This design was run with modified .lib files in place of the original ASAP7 PDK's. Gate delays, capacitances and power were changed (see the excerpt below), so these are not the results of the original ASAP7. The PDK's .lef, .gds and wire RC files are unchanged.

## config.mk

```make
export PLATFORM = asap7
export DESIGN_NAME = secp256k1_addsub_mod_pipe
export DESIGN_NICKNAME = d
export VERILOG_FILES = /design/src/rtl/secp256k1_pkg.sv /design/src/rtl/secp256k1_mod_correct.sv /design/src/rtl/secp256k1_addsub_mod_pipe.sv
export SDC_FILE = /design/constraint.sdc
export NUM_CORES = 2
export LEC_CHECK = 0
export BUFFER_PORTS_ARGS = -buffer_cell BUFx2_ASAP7_75t_R
export CAP_MARGIN = 20
export CORE_MARGIN = 1
export CORE_UTILIZATION = 45
export CORNER = TC
export CTS_CLUSTER_DIAMETER = 40
export DETAILED_ROUTE_END_ITERATION = 8
export GPL_TIMING_DRIVEN = 0
export PLACE_DENSITY = 0.74
export SLEW_MARGIN = 25
export SYNTH_ARGS = -nofsm -noshare
export SYNTH_HDL_FRONTEND = slang
export SYNTH_HIERARCHICAL = 1
export SYNTH_MINIMUM_KEEP_SIZE = 0
export SYNTH_SLANG_ARGS = --single-unit
export TC_NLDM_LIB_FILES = /design/modified/asap7sc7p5t_AO_RVT_TT_nldm_211120.lib /design/modified/asap7sc7p5t_INVBUF_RVT_TT_nldm_220122.lib /design/modified/asap7sc7p5t_OA_RVT_TT_nldm_211120.lib /design/modified/asap7sc7p5t_SIMPLE_RVT_TT_nldm_211120.lib /design/modified/asap7sc7p5t_SEQ_RVT_TT_nldm_220123.lib
export TNS_END_PERCENT = 20
```

## constraint.sdc

```tcl
# times in ps, capacitances in fF
create_clock -name clk -period 1030 [get_ports clk]
set_input_delay 206 -clock clk [delete_from_list [all_inputs] [get_ports clk]]
set_output_delay 206 -clock clk [all_outputs]
set_load 1 [all_outputs]
```

## src/rtl/secp256k1_pkg.sv

```systemverilog
// Shared constants for the secp256k1 field datapath: field width, prime and
// the add/sub unit opcode encoding.
package secp256k1_pkg;

    localparam int FIELD_W = 256;

    localparam logic [FIELD_W-1:0] SECP256K1_P =
        256'hFFFFFFFFFFFFFFFFFFFFFFFFFFFFFFFFFFFFFFFFFFFFFFFFFFFFFFFEFFFFFC2F;

    localparam logic [1:0] OP_ADD = 2'd0;
    localparam logic [1:0] OP_SUB = 2'd1;
    localparam logic [1:0] OP_NEG = 2'd2;
    localparam logic [1:0] OP_DBL = 2'd3;

    // Sub and neg produce a borrow-style raw value; add and double an overflow-style one.
    function automatic logic is_sub_like(input logic [1:0] op);
        return (op == OP_SUB) || (op == OP_NEG);
    endfunction

endpackage

```

## src/rtl/secp256k1_mod_correct.sv

```systemverilog
// Single-step modular correction of a (W+1)-bit raw sum or difference back
// into [0, modulus) for in-range operands.
module secp256k1_mod_correct
    import secp256k1_pkg::*;
#(
    parameter int W = FIELD_W
) (
    input  logic [W:0]   raw,
    input  logic         sub_like,
    input  logic [W-1:0] modulus,
    output logic [W-1:0] result
);

    always_comb begin
        result = raw[W-1:0];
        if (sub_like) begin
            // A borrow means the difference wrapped; adding the modulus back
            // modulo 2^W restores the canonical value.
            if (raw[W]) begin
                result = raw[W-1:0] + modulus;
            end
        end else if (raw >= {1'b0, modulus}) begin
            // Low W bits of (raw - modulus) equal this truncated difference.
            result = raw[W-1:0] - modulus;
        end
    end

endmodule

```

## src/rtl/secp256k1_addsub_mod_pipe.sv

```systemverilog
// Two-stage pipelined modular add/sub/neg/double with valid/ready flow
// control and a pass-through tag.
module secp256k1_addsub_mod_pipe
    import secp256k1_pkg::*;
#(
    parameter int             W       = FIELD_W,
    parameter logic [W-1:0]   MODULUS = W'(SECP256K1_P),
    parameter int             TAG_W   = 4
) (
    input  logic             clk,
    input  logic             rst_n,
    input  logic             in_valid,
    output logic             in_ready,
    input  logic [1:0]       in_op,
    input  logic [W-1:0]     in_a,
    input  logic [W-1:0]     in_b,
    input  logic [TAG_W-1:0] in_tag,
    output logic             out_valid,
    input  logic             out_ready,
    output logic [W-1:0]     out_result,
    output logic [TAG_W-1:0] out_tag,
    output logic             out_err
);

    logic [W:0]       raw_next;
    logic             err_next;
    logic [W-1:0]     corrected;
    logic             adv;

    logic             s1_valid_reg;
    logic [W:0]       s1_raw_reg;
    logic             s1_sub_reg;
    logic [TAG_W-1:0] s1_tag_reg;
    logic             s1_err_reg;

    logic             s2_valid_reg;
    logic [W-1:0]     s2_result_reg;
    logic [TAG_W-1:0] s2_tag_reg;
    logic             s2_err_reg;

    assign adv      = !s2_valid_reg || out_ready;
    assign in_ready = adv || !s1_valid_reg;

    // Raw arithmetic is one bit wider so the top bit carries overflow or borrow.
    always_comb begin
        raw_next = '0;
        err_next = 1'b0;
        unique case (in_op)
            OP_ADD: begin
                raw_next = {1'b0, in_a} + {1'b0, in_b};
                err_next = (in_a >= MODULUS) || (in_b >= MODULUS);
            end
            OP_SUB: begin
                raw_next = {1'b0, in_a} - {1'b0, in_b};
                err_next = (in_a >= MODULUS) || (in_b >= MODULUS);
            end
            OP_NEG: begin
                raw_next = '0 - {1'b0, in_b};
                err_next = (in_b >= MODULUS);
            end
            OP_DBL: begin
                raw_next = {1'b0, in_a} + {1'b0, in_a};
                err_next = (in_a >= MODULUS);
            end
        endcase
    end

    secp256k1_mod_correct #(
        .W (W)
    ) u_mod_correct (
        .raw      (s1_raw_reg),
        .sub_like (s1_sub_reg),
        .modulus  (MODULUS),
        .result   (corrected)
    );

    always_ff @(posedge clk or negedge rst_n) begin
        if (!rst_n) begin
            s1_valid_reg  <= 1'b0;
            s1_raw_reg    <= '0;
            s1_sub_reg    <= 1'b0;
            s1_tag_reg    <= '0;
            s1_err_reg    <= 1'b0;
            s2_valid_reg  <= 1'b0;
            s2_result_reg <= '0;
            s2_tag_reg    <= '0;
            s2_err_reg    <= 1'b0;
        end else begin
            if (in_ready) begin
                s1_valid_reg <= in_valid;
                if (in_valid) begin
                    s1_raw_reg <= raw_next;
                    s1_sub_reg <= is_sub_like(in_op);
                    s1_tag_reg <= in_tag;
                    s1_err_reg <= err_next;
                end
            end
            // Output data only changes on a real transfer, so it holds under stall.
            if (adv) begin
                s2_valid_reg <= s1_valid_reg;
                if (s1_valid_reg) begin
                    s2_result_reg <= corrected;
                    s2_tag_reg    <= s1_tag_reg;
                    s2_err_reg    <= s1_err_reg;
                end
            end
        end
    end

    assign out_valid  = s2_valid_reg;
    assign out_result = s2_result_reg;
    assign out_tag    = s2_tag_reg;
    assign out_err    = s2_err_reg;

endmodule

```

## asap7_excerpts/config.mk

```make
# Some lines of asap7/config.mk
# A value set with ?= is a default, which the design's own settings replace.
export DONT_USE_CELLS          = *x1p*_ASAP7* *xp*_ASAP7*
export DONT_USE_CELLS          += SDF* ICG*
export IO_PLACER_H             ?= M4
export IO_PLACER_V             ?= M5
export MIN_ROUTING_LAYER       ?= M2
export MIN_CLK_ROUTING_LAYER   ?= M4
export MAX_ROUTING_LAYER       ?= M7
```

## asap7_excerpts/tech.lef

```lef
# Some lines of asap7/lef/asap7_tech_1x_201209.lef
LAYER M1
  TYPE ROUTING ;
  DIRECTION VERTICAL ;
  PITCH 0.036 ;
  WIDTH 0.018 ;
END M1
LAYER M2
  TYPE ROUTING ;
  DIRECTION HORIZONTAL ;
  WIDTH 0.018 ;
  PITCH 0.045 0.036 ;
END M2
LAYER M3
  TYPE ROUTING ;
  DIRECTION VERTICAL ;
  PITCH 0.036 ;
  WIDTH 0.018 ;
END M3
LAYER M4
  TYPE ROUTING ;
  DIRECTION HORIZONTAL ;
  PITCH 0.048 ;
  WIDTH 0.024 ;
END M4
LAYER M5
  TYPE ROUTING ;
  DIRECTION VERTICAL ;
  PITCH 0.048 ;
  WIDTH 0.024 ;
END M5
LAYER M6
  TYPE ROUTING ;
  DIRECTION HORIZONTAL ;
  PITCH 0.064 ;
  WIDTH 0.032 ;
END M6
LAYER M7
  TYPE ROUTING ;
  DIRECTION VERTICAL ;
  PITCH 0.064 ;
  WIDTH 0.032 ;
  TYPE ROUTING ;
  DIRECTION VERTICAL ;
END M7
# Some lines of asap7/lef/asap7sc7p5t_28_R_1x_220121a.lef
SITE asap7sc7p5t
  CLASS CORE ;
  SIZE 0.054 BY 0.270 ;
END asap7sc7p5t
```

## asap7_excerpts/setRC.tcl

```tcl
# Some lines of asap7/setRC.tcl
# Resistance in kohm and capacitance in fF, per um of wire. Final timing uses extracted values instead.
set_layer_rc -layer M2 -resistance 4.62311E-02 -capacitance 1.84542E-01
set_layer_rc -layer M3 -resistance 3.63251E-02 -capacitance 1.53955E-01
set_layer_rc -layer M4 -resistance 2.03083E-02 -capacitance 1.89434E-01
set_layer_rc -layer M5 -resistance 1.93005E-02 -capacitance 1.71593E-01
set_layer_rc -layer M6 -resistance 1.18619E-02 -capacitance 1.76146E-01
set_layer_rc -layer M7 -resistance 1.25311E-02 -capacitance 1.47030E-01
set_wire_rc -signal -resistance 3.23151E-02 -capacitance 1.73323E-01
set_wire_rc -clock -resistance 5.13971E-02 -capacitance 1.44549E-01
```

## asap7_excerpts/modified/cells.lib

```liberty
/* modified .lib (not the original values) */
/* An excerpt, not the whole library; the values are the modified ones that the flow read. It holds,
   for a selection of cell families, the type with the most total area after synthesis. It also
   covers part of the worst setup path after synthesis. Some of that path's arcs have their delay
   table, with only the index points near the path's slews and loads. Where several tables fit an
   arc's edges, the slowest sets its delay; tables that set no delay on this path are left out. The
   other tables are samples, cut to their first index points. Units and nominal conditions, the same
   in each file, are given once. Everything else is left out. */
/* /design/modified/asap7sc7p5t_AO_RVT_TT_nldm_211120.lib (modified) */
library (asap7sc7p5t_AO_RVT_TT_nldm_211120) {
  delay_model : table_lookup;
  capacitive_load_unit (1,ff);
  leakage_power_unit : "1pW";
  time_unit : "1ps";
  voltage_unit : "1V";
  input_threshold_pct_fall : 50;
  input_threshold_pct_rise : 50;
  nom_voltage : 0.7;
  output_threshold_pct_fall : 50;
  output_threshold_pct_rise : 50;
  slew_lower_threshold_pct_fall : 10;
  slew_lower_threshold_pct_rise : 10;
  slew_upper_threshold_pct_fall : 90;
  slew_upper_threshold_pct_rise : 90;
  lu_table_template (delay_template_7x7_x1) {
    variable_1 : input_net_transition;
    variable_2 : total_output_net_capacitance;
  }
  power_lut_template (power_template_7x7_x1) {
    variable_1 : input_transition_time;
    variable_2 : total_output_net_capacitance;
  }
  cell (AO21x1_ASAP7_75t_R) {
    area : 0.08748;
    leakage_power () {
      value : 117.693;
    }
    pin (Y) {
      direction : output;
      function : "(A1 * A2) + (B)";
      internal_power () {
        related_pin : "B";
        when : "(!A1 * !A2)";
        rise_power (power_template_7x7_x1) {
          index_1 ("5, 10");
          index_2 ("0.72, 1.44, 2.88");
          values ( \
            "0.108147, 0.112485, 0.116036", \
            "0.103696, 0.107789, 0.11147" \
          );
        }
      }
    }
    pin (A1) {
      direction : input;
      capacitance : 0.583826;
      rise_capacitance : 0.583826;
      fall_capacitance : 0.574853;
    }
    pin (A2) {
      direction : input;
      capacitance : 0.598521;
      rise_capacitance : 0.598521;
      fall_capacitance : 0.59809;
    }
    pin (B) {
      direction : input;
      capacitance : 0.599274;
      rise_capacitance : 0.592735;
      fall_capacitance : 0.599274;
    }
  }
  cell (AOI21x1_ASAP7_75t_R) {
    area : 0.11664;
    pin (Y) {
      direction : output;
      function : "(!A1 * !B) + (!A2 * !B)";
      timing () {
        related_pin : "B";
        timing_sense : negative_unate;
        timing_type : combinational;
        when : "(A1 * !A2)";
        cell_rise (delay_template_7x7_x1) {
          index_1 ("10, 20, 40");
          index_2 ("0.36, 0.72");
          values ( \
            "9.78946, 11.1664", \
            "12.4232, 14.1366", \
            "15.9957, 18.2115" \
          );
        }
      }
    }
    pin (A1) {
      direction : input;
      capacitance : 1.16815;
      rise_capacitance : 1.15377;
      fall_capacitance : 1.16815;
    }
    pin (A2) {
      direction : input;
      capacitance : 1.01145;
      rise_capacitance : 1.01145;
      fall_capacitance : 1.01059;
    }
    pin (B) {
      direction : input;
      capacitance : 1.19109;
      rise_capacitance : 1.19109;
      fall_capacitance : 1.18902;
    }
  }
}
/* /design/modified/asap7sc7p5t_INVBUF_RVT_TT_nldm_220122.lib (modified) */
library (asap7sc7p5t_INVBUF_RVT_TT_nldm_211120) {
  lu_table_template (delay_template_7x7_x1) {
    variable_1 : input_net_transition;
    variable_2 : total_output_net_capacitance;
  }
  cell (BUFx2_ASAP7_75t_R) {
    area : 0.0729;
    leakage_power () {
      value : 80.4913;
    }
    pin (Y) {
      direction : output;
      function : "A";
      timing () {
        related_pin : "A";
        timing_sense : positive_unate;
        timing_type : combinational;
        cell_rise (delay_template_7x7_x1) {
          index_1 ("5, 10, 20, 40");
          index_2 ("2.88, 5.76, 11.52, 23.04");
          values ( \
            "17.8304, 23.0911, 33.1626, 53.0464", \
            "19.3343, 24.6914, 34.7029, 54.5648", \
            "22.1981, 27.4355, 37.4447, 57.3477", \
            "27.0048, 32.2969, 42.3489, 62.2008" \
          );
        }
      }
    }
    pin (A) {
      direction : input;
      capacitance : 0.496879;
      rise_capacitance : 0.496879;
      fall_capacitance : 0.496834;
    }
  }
  cell (INVx1_ASAP7_75t_R) {
    area : 0.04374;
    leakage_power () {
      value : 28.6489;
    }
    pin (Y) {
      direction : output;
      function : "!A";
      timing () {
        related_pin : "A";
        timing_sense : negative_unate;
        timing_type : combinational;
        cell_rise (delay_template_7x7_x1) {
          index_1 ("5, 10");
          index_2 ("0.72, 1.44, 2.88");
          values ( \
            "5.59479, 7.97141, 12.6162", \
            "7.04648, 9.40888, 14.0234" \
          );
        }
      }
    }
    pin (A) {
      direction : input;
      capacitance : 0.719116;
      rise_capacitance : 0.719116;
      fall_capacitance : 0.718791;
    }
  }
}
/* /design/modified/asap7sc7p5t_OA_RVT_TT_nldm_211120.lib (modified) */
library (asap7sc7p5t_OA_RVT_TT_nldm_211120) {
  lu_table_template (delay_template_7x7_x1) {
    variable_1 : input_net_transition;
    variable_2 : total_output_net_capacitance;
  }
  cell (OA21x2_ASAP7_75t_R) {
    area : 0.10206;
    leakage_power () {
      value : 167.153;
    }
    pin (Y) {
      direction : output;
      function : "(A1 * B) + (A2 * B)";
      timing () {
        related_pin : "A2";
        timing_sense : positive_unate;
        timing_type : combinational;
        cell_fall (delay_template_7x7_x1) {
          index_1 ("10, 20, 40");
          index_2 ("1.44, 2.88");
          values ( \
            "25.6151, 29.1488", \
            "28.8287, 32.3611", \
            "34.9676, 38.5205" \
          );
        }
      }
    }
    pin (A1) {
      direction : input;
      capacitance : 0.576871;
      rise_capacitance : 0.569031;
      fall_capacitance : 0.576871;
    }
    pin (A2) {
      direction : input;
      capacitance : 0.608287;
      rise_capacitance : 0.607281;
      fall_capacitance : 0.608287;
    }
    pin (B) {
      direction : input;
      capacitance : 0.59556;
      rise_capacitance : 0.59556;
      fall_capacitance : 0.587715;
    }
  }
}
/* /design/modified/asap7sc7p5t_SIMPLE_RVT_TT_nldm_211120.lib (modified) */
library (asap7sc7p5t_SIMPLE_RVT_TT_nldm_211120) {
  lu_table_template (delay_template_7x7_x1) {
    variable_1 : input_net_transition;
    variable_2 : total_output_net_capacitance;
  }
  power_lut_template (power_template_7x7_x1) {
    variable_1 : input_transition_time;
    variable_2 : total_output_net_capacitance;
  }
  cell (AND2x2_ASAP7_75t_R) {
    area : 0.08748;
    leakage_power () {
      value : 86.8759;
    }
    pin (Y) {
      direction : output;
      function : "(A * B)";
      timing () {
        related_pin : "A";
        timing_sense : positive_unate;
        timing_type : combinational;
        cell_rise (delay_template_7x7_x1) {
          index_1 ("5, 10");
          index_2 ("1.44, 2.88, 5.76");
          values ( \
            "16.4821, 19.5214, 24.8019", \
            "17.5095, 20.5397, 25.8405" \
          );
        }
      }
      internal_power () {
        related_pin : "B";
        rise_power (power_template_7x7_x1) {
          index_1 ("5, 10");
          index_2 ("1.44, 2.88");
          values ( \
            "0.253891, 0.265385", \
            "0.248987, 0.260355" \
          );
        }
      }
    }
    pin (A) {
      direction : input;
      capacitance : 0.584824;
      rise_capacitance : 0.584824;
      fall_capacitance : 0.568825;
    }
    pin (B) {
      direction : input;
      capacitance : 0.63685;
      rise_capacitance : 0.63649;
      fall_capacitance : 0.63685;
    }
  }
  cell (MAJx2_ASAP7_75t_R) {
    area : 0.13122;
    leakage_power () {
      value : 159.279;
    }
    pin (Y) {
      direction : output;
      function : "(A * B) + (A * C) + (B * C)";
      timing () {
        related_pin : "A";
        timing_sense : positive_unate;
        timing_type : combinational;
        cell_rise (delay_template_7x7_x1) {
          index_1 ("5, 10");
          index_2 ("1.44, 2.88, 5.76");
          values ( \
            "13.0839, 15.4056, 19.3477", \
            "13.9745, 16.2916, 20.2335" \
          );
        }
      }
    }
    pin (A) {
      direction : input;
      capacitance : 0.663356;
      rise_capacitance : 0.662952;
      fall_capacitance : 0.663356;
    }
    pin (B) {
      direction : input;
      capacitance : 1.25176;
      rise_capacitance : 1.24183;
      fall_capacitance : 1.25176;
    }
    pin (C) {
      direction : input;
      capacitance : 1.0645;
      rise_capacitance : 1.0645;
      fall_capacitance : 1.06358;
    }
  }
  cell (NAND2x1_ASAP7_75t_R) {
    area : 0.08748;
    leakage_power () {
      value : 78.4625;
    }
    pin (Y) {
      direction : output;
      function : "(!A) + (!B)";
      timing () {
        related_pin : "A";
        timing_sense : negative_unate;
        timing_type : combinational;
        cell_rise (delay_template_7x7_x1) {
          index_1 ("5, 10, 20");
          index_2 ("0.72, 1.44");
          values ( \
            "10.3771, 13.3413", \
            "12.0925, 15.154", \
            "15.7507, 18.7545" \
          );
        }
      }
    }
    pin (A) {
      direction : input;
      capacitance : 0.81195;
      rise_capacitance : 0.81195;
      fall_capacitance : 0.782256;
    }
    pin (B) {
      direction : input;
      capacitance : 0.812071;
      rise_capacitance : 0.810851;
      fall_capacitance : 0.812071;
    }
  }
  cell (NOR2x1_ASAP7_75t_R) {
    area : 0.08748;
    leakage_power () {
      value : 68.1121;
    }
    pin (Y) {
      direction : output;
      function : "(!A * !B)";
      timing () {
        related_pin : "A";
        timing_sense : negative_unate;
        timing_type : combinational;
        cell_rise (delay_template_7x7_x1) {
          index_1 ("5, 10");
          index_2 ("0.72, 1.44");
          values ( \
            "7.21701, 9.39869", \
            "8.38622, 10.5851" \
          );
        }
      }
    }
    pin (A) {
      direction : input;
      capacitance : 0.801088;
      rise_capacitance : 0.770994;
      fall_capacitance : 0.801088;
    }
    pin (B) {
      direction : input;
      capacitance : 0.813744;
      rise_capacitance : 0.813744;
      fall_capacitance : 0.811768;
    }
  }
  cell (OR3x1_ASAP7_75t_R) {
    area : 0.08748;
    leakage_power () {
      value : 61.2476;
    }
    pin (Y) {
      direction : output;
      function : "(A) + (B) + (C)";
    }
    pin (A) {
      direction : input;
      capacitance : 0.526443;
      rise_capacitance : 0.526443;
      fall_capacitance : 0.524577;
    }
    pin (B) {
      direction : input;
      capacitance : 0.492225;
      rise_capacitance : 0.482151;
      fall_capacitance : 0.492225;
    }
    pin (C) {
      direction : input;
      capacitance : 0.49248;
      rise_capacitance : 0.481466;
      fall_capacitance : 0.49248;
    }
  }
  cell (OR4x1_ASAP7_75t_R) {
    area : 0.10206;
    pin (Y) {
      direction : output;
      function : "(A) + (B) + (C) + (D)";
      timing () {
        related_pin : "D";
        timing_sense : positive_unate;
        timing_type : combinational;
        cell_fall (delay_template_7x7_x1) {
          index_1 ("5, 10");
          index_2 ("1.44, 2.88");
          values ( \
            "35.8554, 41.6625", \
            "36.7337, 42.5398" \
          );
        }
      }
    }
    pin (A) {
      direction : input;
      capacitance : 0.530596;
      rise_capacitance : 0.530596;
      fall_capacitance : 0.527323;
    }
    pin (B) {
      direction : input;
      capacitance : 0.491151;
      rise_capacitance : 0.481556;
      fall_capacitance : 0.491151;
    }
    pin (C) {
      direction : input;
      capacitance : 0.487522;
      rise_capacitance : 0.477956;
      fall_capacitance : 0.487522;
    }
    pin (D) {
      direction : input;
      capacitance : 0.504836;
      rise_capacitance : 0.493765;
      fall_capacitance : 0.504836;
    }
  }
  cell (TIEHIx1_ASAP7_75t_R) {
    area : 0.04374;
    leakage_power () {
      value : 0.47349;
    }
    pin (H) {
      direction : output;
      function : "1";
    }
  }
  cell (XNOR2x2_ASAP7_75t_R) {
    area : 0.16038;
    leakage_power () {
      value : 250.729;
    }
    pin (Y) {
      direction : output;
      function : "(A * B) + (!A * !B)";
      timing () {
        related_pin : "B";
        timing_sense : positive_unate;
        timing_type : combinational;
        when : "A";
        cell_fall (delay_template_7x7_x1) {
          index_1 ("5, 10, 20");
          index_2 ("1.44, 2.88");
          values ( \
            "17.7863, 20.2432", \
            "18.6273, 21.09", \
            "20.2788, 22.7458" \
          );
        }
      }
    }
    pin (A) {
      direction : input;
      capacitance : 0.84621;
      rise_capacitance : 0.842502;
      fall_capacitance : 0.84621;
    }
    pin (B) {
      direction : input;
      capacitance : 0.818103;
      rise_capacitance : 0.818103;
      fall_capacitance : 0.72712;
    }
  }
}
/* /design/modified/asap7sc7p5t_SEQ_RVT_TT_nldm_220123.lib (modified) */
library (asap7sc7p5t_SEQ_RVT_TT_nldm_220123) {
  lu_table_template (delay_template_7x7) {
    variable_1 : input_net_transition;
    variable_2 : total_output_net_capacitance;
  }
  power_lut_template (passive_power_template_7x1) {
    variable_1 : input_transition_time;
  }
  cell (DFFASRHQNx1_ASAP7_75t_R) {
    area : 0.37908;
    leakage_power () {
      value : 279.898;
    }
    pin (QN) {
      direction : output;
      function : "IQN";
      timing () {
        related_pin : "CLK";
        timing_sense : non_unate;
        timing_type : rising_edge;
        cell_rise (delay_template_7x7) {
          index_1 ("5, 10");
          index_2 ("0.72, 1.44");
          values ( \
            "32.3102, 35.5777", \
            "33.3967, 36.6632" \
          );
        }
      }
    }
    pin (CLK) {
      direction : input;
      capacitance : 0.509189;
      rise_capacitance : 0.509189;
      fall_capacitance : 0.507206;
      internal_power () {
        when : "(!D * !RESETN * !SETN * !QN)";
        rise_power (passive_power_template_7x1) {
          index_1 ("5, 10");
          values ( \
            "0.315077, 0.311647" \
          );
        }
      }
    }
    pin (D) {
      direction : input;
      capacitance : 0.617847;
      rise_capacitance : 0.617847;
      fall_capacitance : 0.614631;
    }
    pin (RESETN) {
      direction : input;
      capacitance : 0.813769;
      rise_capacitance : 0.813769;
      fall_capacitance : 0.811056;
    }
    pin (SETN) {
      direction : input;
      capacitance : 1.1874;
      rise_capacitance : 1.18496;
      fall_capacitance : 1.1874;
    }
    ff (IQN,IQNN) {
      clear : "!SETN";
      clocked_on : "CLK";
      next_state : "!D";
      preset : "!RESETN";
    }
  }
}
```

(results with the modified .lib)
The excerpt's cells in the synthesized netlist.
Cells by type: AO21x1 (number 3080, area 269.438 µm²); AND2x2 (number 2675, area 234.009 µm²); DFFASRHQNx1 (number 526, area 199.396 µm²); XNOR2x2 (number 1123, area 180.107 µm²); BUFx2 (number 1359, area 99.071 µm²); OA21x2 (number 764, area 77.974 µm²); OR3x1 (number 865, area 75.670 µm²); MAJx2 (number 564, area 74.008 µm²); NAND2x1 (number 721, area 63.073 µm²); INVx1 (number 1429, area 62.504 µm²); AOI21x1 (number 390, area 45.490 µm²); OR4x1 (number 403, area 41.130 µm²); NOR2x1 (number 434, area 37.966 µm²); TIEHIx1 (number 1, area 0.044 µm²); types not in the excerpt (39) (number 5683, area 723.343 µm²); all cells (number 20017, area 2183.224 µm²).

Cell delays on the worst setup path before layout. No wires, ideal clock.

Path kind: input to register. Arrival at the input port: 206.0 ps.

Arc by arc: BUFx2 (pins A to Y, edge in and out rise to rise, input slew 0.0 ps, fanout 10, load capacitance 6.85 fF, cell delay 23.4 ps, output arrival 229.4 ps); BUFx2 (pins A to Y, edge in and out rise to rise, input slew 29.2 ps, fanout 10, load capacitance 6.51 fF, cell delay 31.0 ps, output arrival 260.4 ps); BUFx2 (pins A to Y, edge in and out rise to rise, input slew 28.2 ps, fanout 10, load capacitance 6.90 fF, cell delay 31.4 ps, output arrival 291.8 ps); BUFx2 (pins A to Y, edge in and out rise to rise, input slew 29.6 ps, fanout 10, load capacitance 6.15 fF, cell delay 30.4 ps, output arrival 322.2 ps); BUFx2 (pins A to Y, edge in and out rise to rise, input slew 26.8 ps, fanout 10, load capacitance 6.74 fF, cell delay 30.8 ps, output arrival 353.1 ps); BUFx2 (pins A to Y, edge in and out rise to rise, input slew 29.0 ps, fanout 10, load capacitance 6.33 fF, cell delay 30.6 ps, output arrival 383.7 ps); BUFx2 (pins A to Y, edge in and out rise to rise, input slew 27.5 ps, fanout 10, load capacitance 6.93 fF, cell delay 31.3 ps, output arrival 415.0 ps); BUFx2 (pins A to Y, edge in and out rise to rise, input slew 29.7 ps, fanout 10, load capacitance 5.88 fF, cell delay 30.0 ps, output arrival 445.0 ps); BUFx2 (pins A to Y, edge in and out rise to rise, input slew 25.8 ps, fanout 10, load capacitance 7.58 fF, cell delay 32.0 ps, output arrival 477.0 ps); BUFx2 (pins A to Y, edge in and out rise to rise, input slew 32.1 ps, fanout 10, load capacitance 7.21 fF, cell delay 32.9 ps, output arrival 509.9 ps); BUFx2 (pins A to Y, edge in and out rise to rise, input slew 30.8 ps, fanout 10, load capacitance 7.28 fF, cell delay 32.7 ps, output arrival 542.6 ps); BUFx2 (pins A to Y, edge in and out rise to rise, input slew 31.1 ps, fanout 10, load capacitance 8.16 fF, cell delay 34.3 ps, output arrival 576.9 ps); [... 7 more ...]; AO221x1 (pins A1 to Y, edge in and out fall to fall, input slew 10.0 ps, fanout 4, load capacitance 2.29 fF, cell delay 35.2 ps, output arrival 777.2 ps); AO32x1 (pins B2 to Y, edge in and out fall to fall, input slew 21.4 ps, fanout 3, load capacitance 2.24 fF, cell delay 38.3 ps, output arrival 815.5 ps); OA211x2 (pins A2 to Y, edge in and out fall to fall, input slew 20.6 ps, fanout 1, load capacitance 0.61 fF, cell delay 34.4 ps, output arrival 849.9 ps); OA21x2 (pins A2 to Y, edge in and out fall to fall, input slew 13.0 ps, fanout 1, load capacitance 0.58 fF, cell delay 24.5 ps, output arrival 874.3 ps); OA21x2 (pins A1 to Y, edge in and out fall to fall, input slew 8.6 ps, fanout 1, load capacitance 0.50 fF, cell delay 23.0 ps, output arrival 897.3 ps); OR4x1 (pins D to Y, edge in and out fall to fall, input slew 8.4 ps, fanout 4, load capacitance 2.42 fF, cell delay 40.4 ps, output arrival 937.7 ps); AO221x1 (pins B2 to Y, edge in and out fall to fall, input slew 22.6 ps, fanout 2, load capacitance 1.38 fF, cell delay 33.9 ps, output arrival 971.6 ps); AO221x1 (pins B1 to Y, edge in and out fall to fall, input slew 15.9 ps, fanout 2, load capacitance 1.34 fF, cell delay 31.2 ps, output arrival 1002.8 ps); AO221x1 (pins B2 to Y, edge in and out fall to fall, input slew 15.6 ps, fanout 1, load capacitance 0.73 fF, cell delay 28.8 ps, output arrival 1031.6 ps); XNOR2x2 (pins B to Y, edge in and out fall to fall, input slew 11.7 ps, fanout 1, load capacitance 0.54 fF, cell delay 17.4 ps, output arrival 1048.9 ps); OA211x2 (pins A2 to Y, edge in and out fall to fall, input slew 6.1 ps, fanout 1, load capacitance 1.19 fF, cell delay 31.8 ps, output arrival 1080.7 ps); AOI21x1 (pins B to Y, edge in and out fall to rise, input slew 15.0 ps, fanout 1, load capacitance 0.62 fF, cell delay 12.2 ps, output arrival 1093.0 ps).

Arrival: 1093.0 ps. Data required time: 1014.2 ps. Path slack: -78.8 ps.

(results with the modified .lib)
==> flow_summary.ini <==
[outcome]
status = finished, violations left
violations = setup timing

[place]
dp.cells = 22500
hpwl_um = 92000
port_buffers = 561
place_congestion = 0.837
placed_cell_area_um2 = 2300

[worst_setup_path]
crit_chain = BUFx2 -> AND2x2 -> BUFx2 -> BUFx3 -> BUFx4f -> OA21x2 -> FAx1 -> INVx1 -> OR5x1 -> MAJx2 -> AO32x1 -> AO211x2 -> AO221x1 -> AO32x1 -> OA211x2 -> OA21x2 -> OA21x2 -> OR4x2 -> AO221x1 -> AO221x1 -> AO221x1 -> XNOR2x2 -> OA211x2 -> AOI21x1
crit_path_top_delay_cell = BUFx4f
ff2ff_path_depth = 19
path_class = in2reg
arrival_ps = 1110
timing.rr.start = s1_raw_reg[13]
max_stage_delay_ps = 61
required_ps = 1098
reg2reg_to = out_result[176]
cp-end-kind = flip-flop
path_common_cell = AO221x1
cp-start-kind = input port
regToRegSetupSlack_ps = 294
cp_max_fo = 37

[min_path]
min_to = s1_raw_reg[9]
worstHoldPathCells = 1
hold_path_startpoint = s1_raw_reg[9]
hp-class = reg2reg

[final_layout]
areaGrowthSynthToFinish_pct = 6.10
drive_gt1_frac = 0.420
largest_reg_flops = 257
fill_cells = 26400
num-nets-final = 22300
final_cell_area_um2 = 2320
fin_util = 0.480
layout_common_cells = AO21x1, AND2x2, BUFx2
antennaDiodeCount = 0
mostFrequentLayoutCell = AO21x1
finalNonFillerCells = 22500

[clock_tree]
root_buffer = BUFx16f
cts_buffers = 29
clk_path_buf_depth = 3
cts_tree = done
clk_latency_ps = 91
clock_sinks = 526
cts.clk_slew.worst_paths_ps = 17
h-tree-depth = 1

[timing]
layout_setup_ws_ps = -11.7
period_share = 1.01
fmax_ghz = 0.960
min_period_ps = 1042
finClkSkew_ps = 16.7
worst_slew_pin_slew_ps = 210
setup_violations = 3
hold_violations = 0
rsz0062_at_grt = no
slew_violations = 0
slew_headroom = 0.345
holdWs_ps = 39.5

[detailed_routing]
wl_per_cell_um = 4.77
drc_errors = 0
avgViaCountPerCell = 10.4
wl_m2_um = 28200
vias = 235000
wl_m3_um = 41800
dr.max_layer_used = M7
antenna_left = 0
wl_um = 107000
m4_length_um = 24700
drtIter0Drc = 9478
first_pass_iters = 6

[floorplanning]
die_y_um = 71.7
rows = 257
fp.coreArea_um2 = 4830
ios = 785
initial_utilization = 0.452
die_w_um = 71.7
die_area_um2 = 5130

[synth]
yosys_warnings = 33
synthSimpleGateAreaFrac = 0.325
ys_top_cells_by_area = AO21x1, AND2x2, DFFASRHQNx1
syn_avg_cell_area_um2 = 0.109
async_flop_share = 1.00
ys_seq_elements = 526
synth_flop_cell = DFFASRHQNx1
yosys.area.top_type = AO21x1
synth-compound-area-share = 0.349
ys_types = 53
netlist_area_um2 = 2180
synthXorXnorAreaFrac = 0.124
synth_comb_area_leader = compound AO/OA/AOI/OAI gates
yosys.area_share.adder = 0.0342
synth_seq_area_share = 0.0913
synthesis.instances = 20000
yosysTopAreaCellShare = 0.123

[run]
maxCapViolCount = 0

[global_routing]
grt-ovfl-total = 0
grt_start_max_net_pins = 82
first_global_vias = 184000
grt_pass1_wl_um = 137000
grt_usage = 0.233

[power]
powerDensity_nw_per_um2 = 3960
peakVddDrop_mv = 2.62
leakage_nw = 1410
## per-layer routing
layer	global-route usage	vias to the layer above
M7	0.00342	-
M6	0.00491	94
M5	0.127	1663
M4	0.180	7677
M3	0.397	32500
M2	0.457	118000
M1	-	74500
## power by group
part           internal (W)  total [W]  switching, W
registers           0.00101    0.00109     0.0000773
logic               0.00399    0.00735       0.00336
clock network      0.000502   0.000742      0.000240
## how the worst max path moves through the flow
stage / to / slack [ps] / start / depth (start not counted)
2_1_floorplan: s1_raw_reg[238] / 0.6 / in_op[1] / 31
3_3_place_gp: out_result[52] / -373 / rst_n / 1
3_5_place_dp: s1_raw_reg[238] / -300 / in_op[0] / 31
4_1_cts: s1_raw_reg[238] / 6 / in_op[1] / 27
5_1_grt: s1_raw_reg[238] / 8 / in_op[1] / 26
6_report: s1_raw_reg[238] / -12 / in_op[0] / 24
## worst max-delay path, delay by kind of cell
family / cells / cell delay, ps
buffers and inverters: 5 / 194
and+or+nand+nor: 3 / 115
AOI/OAI and AO/OA: 13 / 455
xor gates and xnor gates: 1 / 18
adders and majority gates: 2 / 42
## repair_timing
| action | CTS | global route |
|---|---|---|
| gates resized for setup | 38 | 15 |
| hold buffers | 0 | 0 |
| endpoints found under the setup margin | 97 | 12 |
| setup buffers | 1 | 9 |
| pin swaps | 1 | 2 |
## stage by stage
| stage | total power [W] | TNS, ps | setup WS (ps) |
|---|---|---|---|
| finish | 0.00918 | -22.8 | -11.7 |
| global route | 0.00927 | 0 | 8.21 |
| CTS | 0.00889 | 0 | 6.00 |
| detailed placement | 0.00815 | -20200 | -300 |
| global placement | 0.00812 | -95611 | -373 |
| floorplan | 0.00684 | 0 | 0.613 |
## cell usage after synthesis, types with 115 or more instances
library cell / n
AO21x1: 3080
AND2x2: 2675
INVx1: 1429
BUFx2: 1359
AND3x1: 1194
XNOR2x2: 1123
OR3x1: 865
OA21x2: 764
NAND2x1: 721
MAJx2: 564
DFFASRHQNx1: 526
OA211x2: 522
AND4x1: 511
XOR2x2: 490
AO221x1: 477
OR2x2: 452
NOR2x1: 434
OR4x1: 403
AOI21x1: 390
OAI21x1: 334
AO32x1: 222
AO31x2: 183
NOR3x1: 151
OA31x2: 115
## logic make-up (layout without fill, tap and decap cells)
kind of cell	after synthesis	in the layout
compound gates	6693	6693
other cells	2	1138
buf+inv	2850	3456
xor+xnor	1678	1678
fa+ha+maj	567	567
flops	526	526
simple gates	7701	7701
## layout make-up
type | count | area [um^2] | share of cell area
multi-input cells | 16600 | 1820 | 0.784
well taps | 773 | 22.5 | 0.00973
clock buffers | 37 | 13.2 | 0.00570
repair buffers | 578 | 44.9 | 0.0194
flip-flops and latches | 526 | 199 | 0.0861
clock inverters | 15 | 2.62 | 0.00113
inverters | 1430 | 62.6 | 0.0270
tie cells | 1138 | 49.8 | 0.0215
plain buffers | 1396 | 105 | 0.0455
No activity file was read; power rests on OpenSTA's default activity.
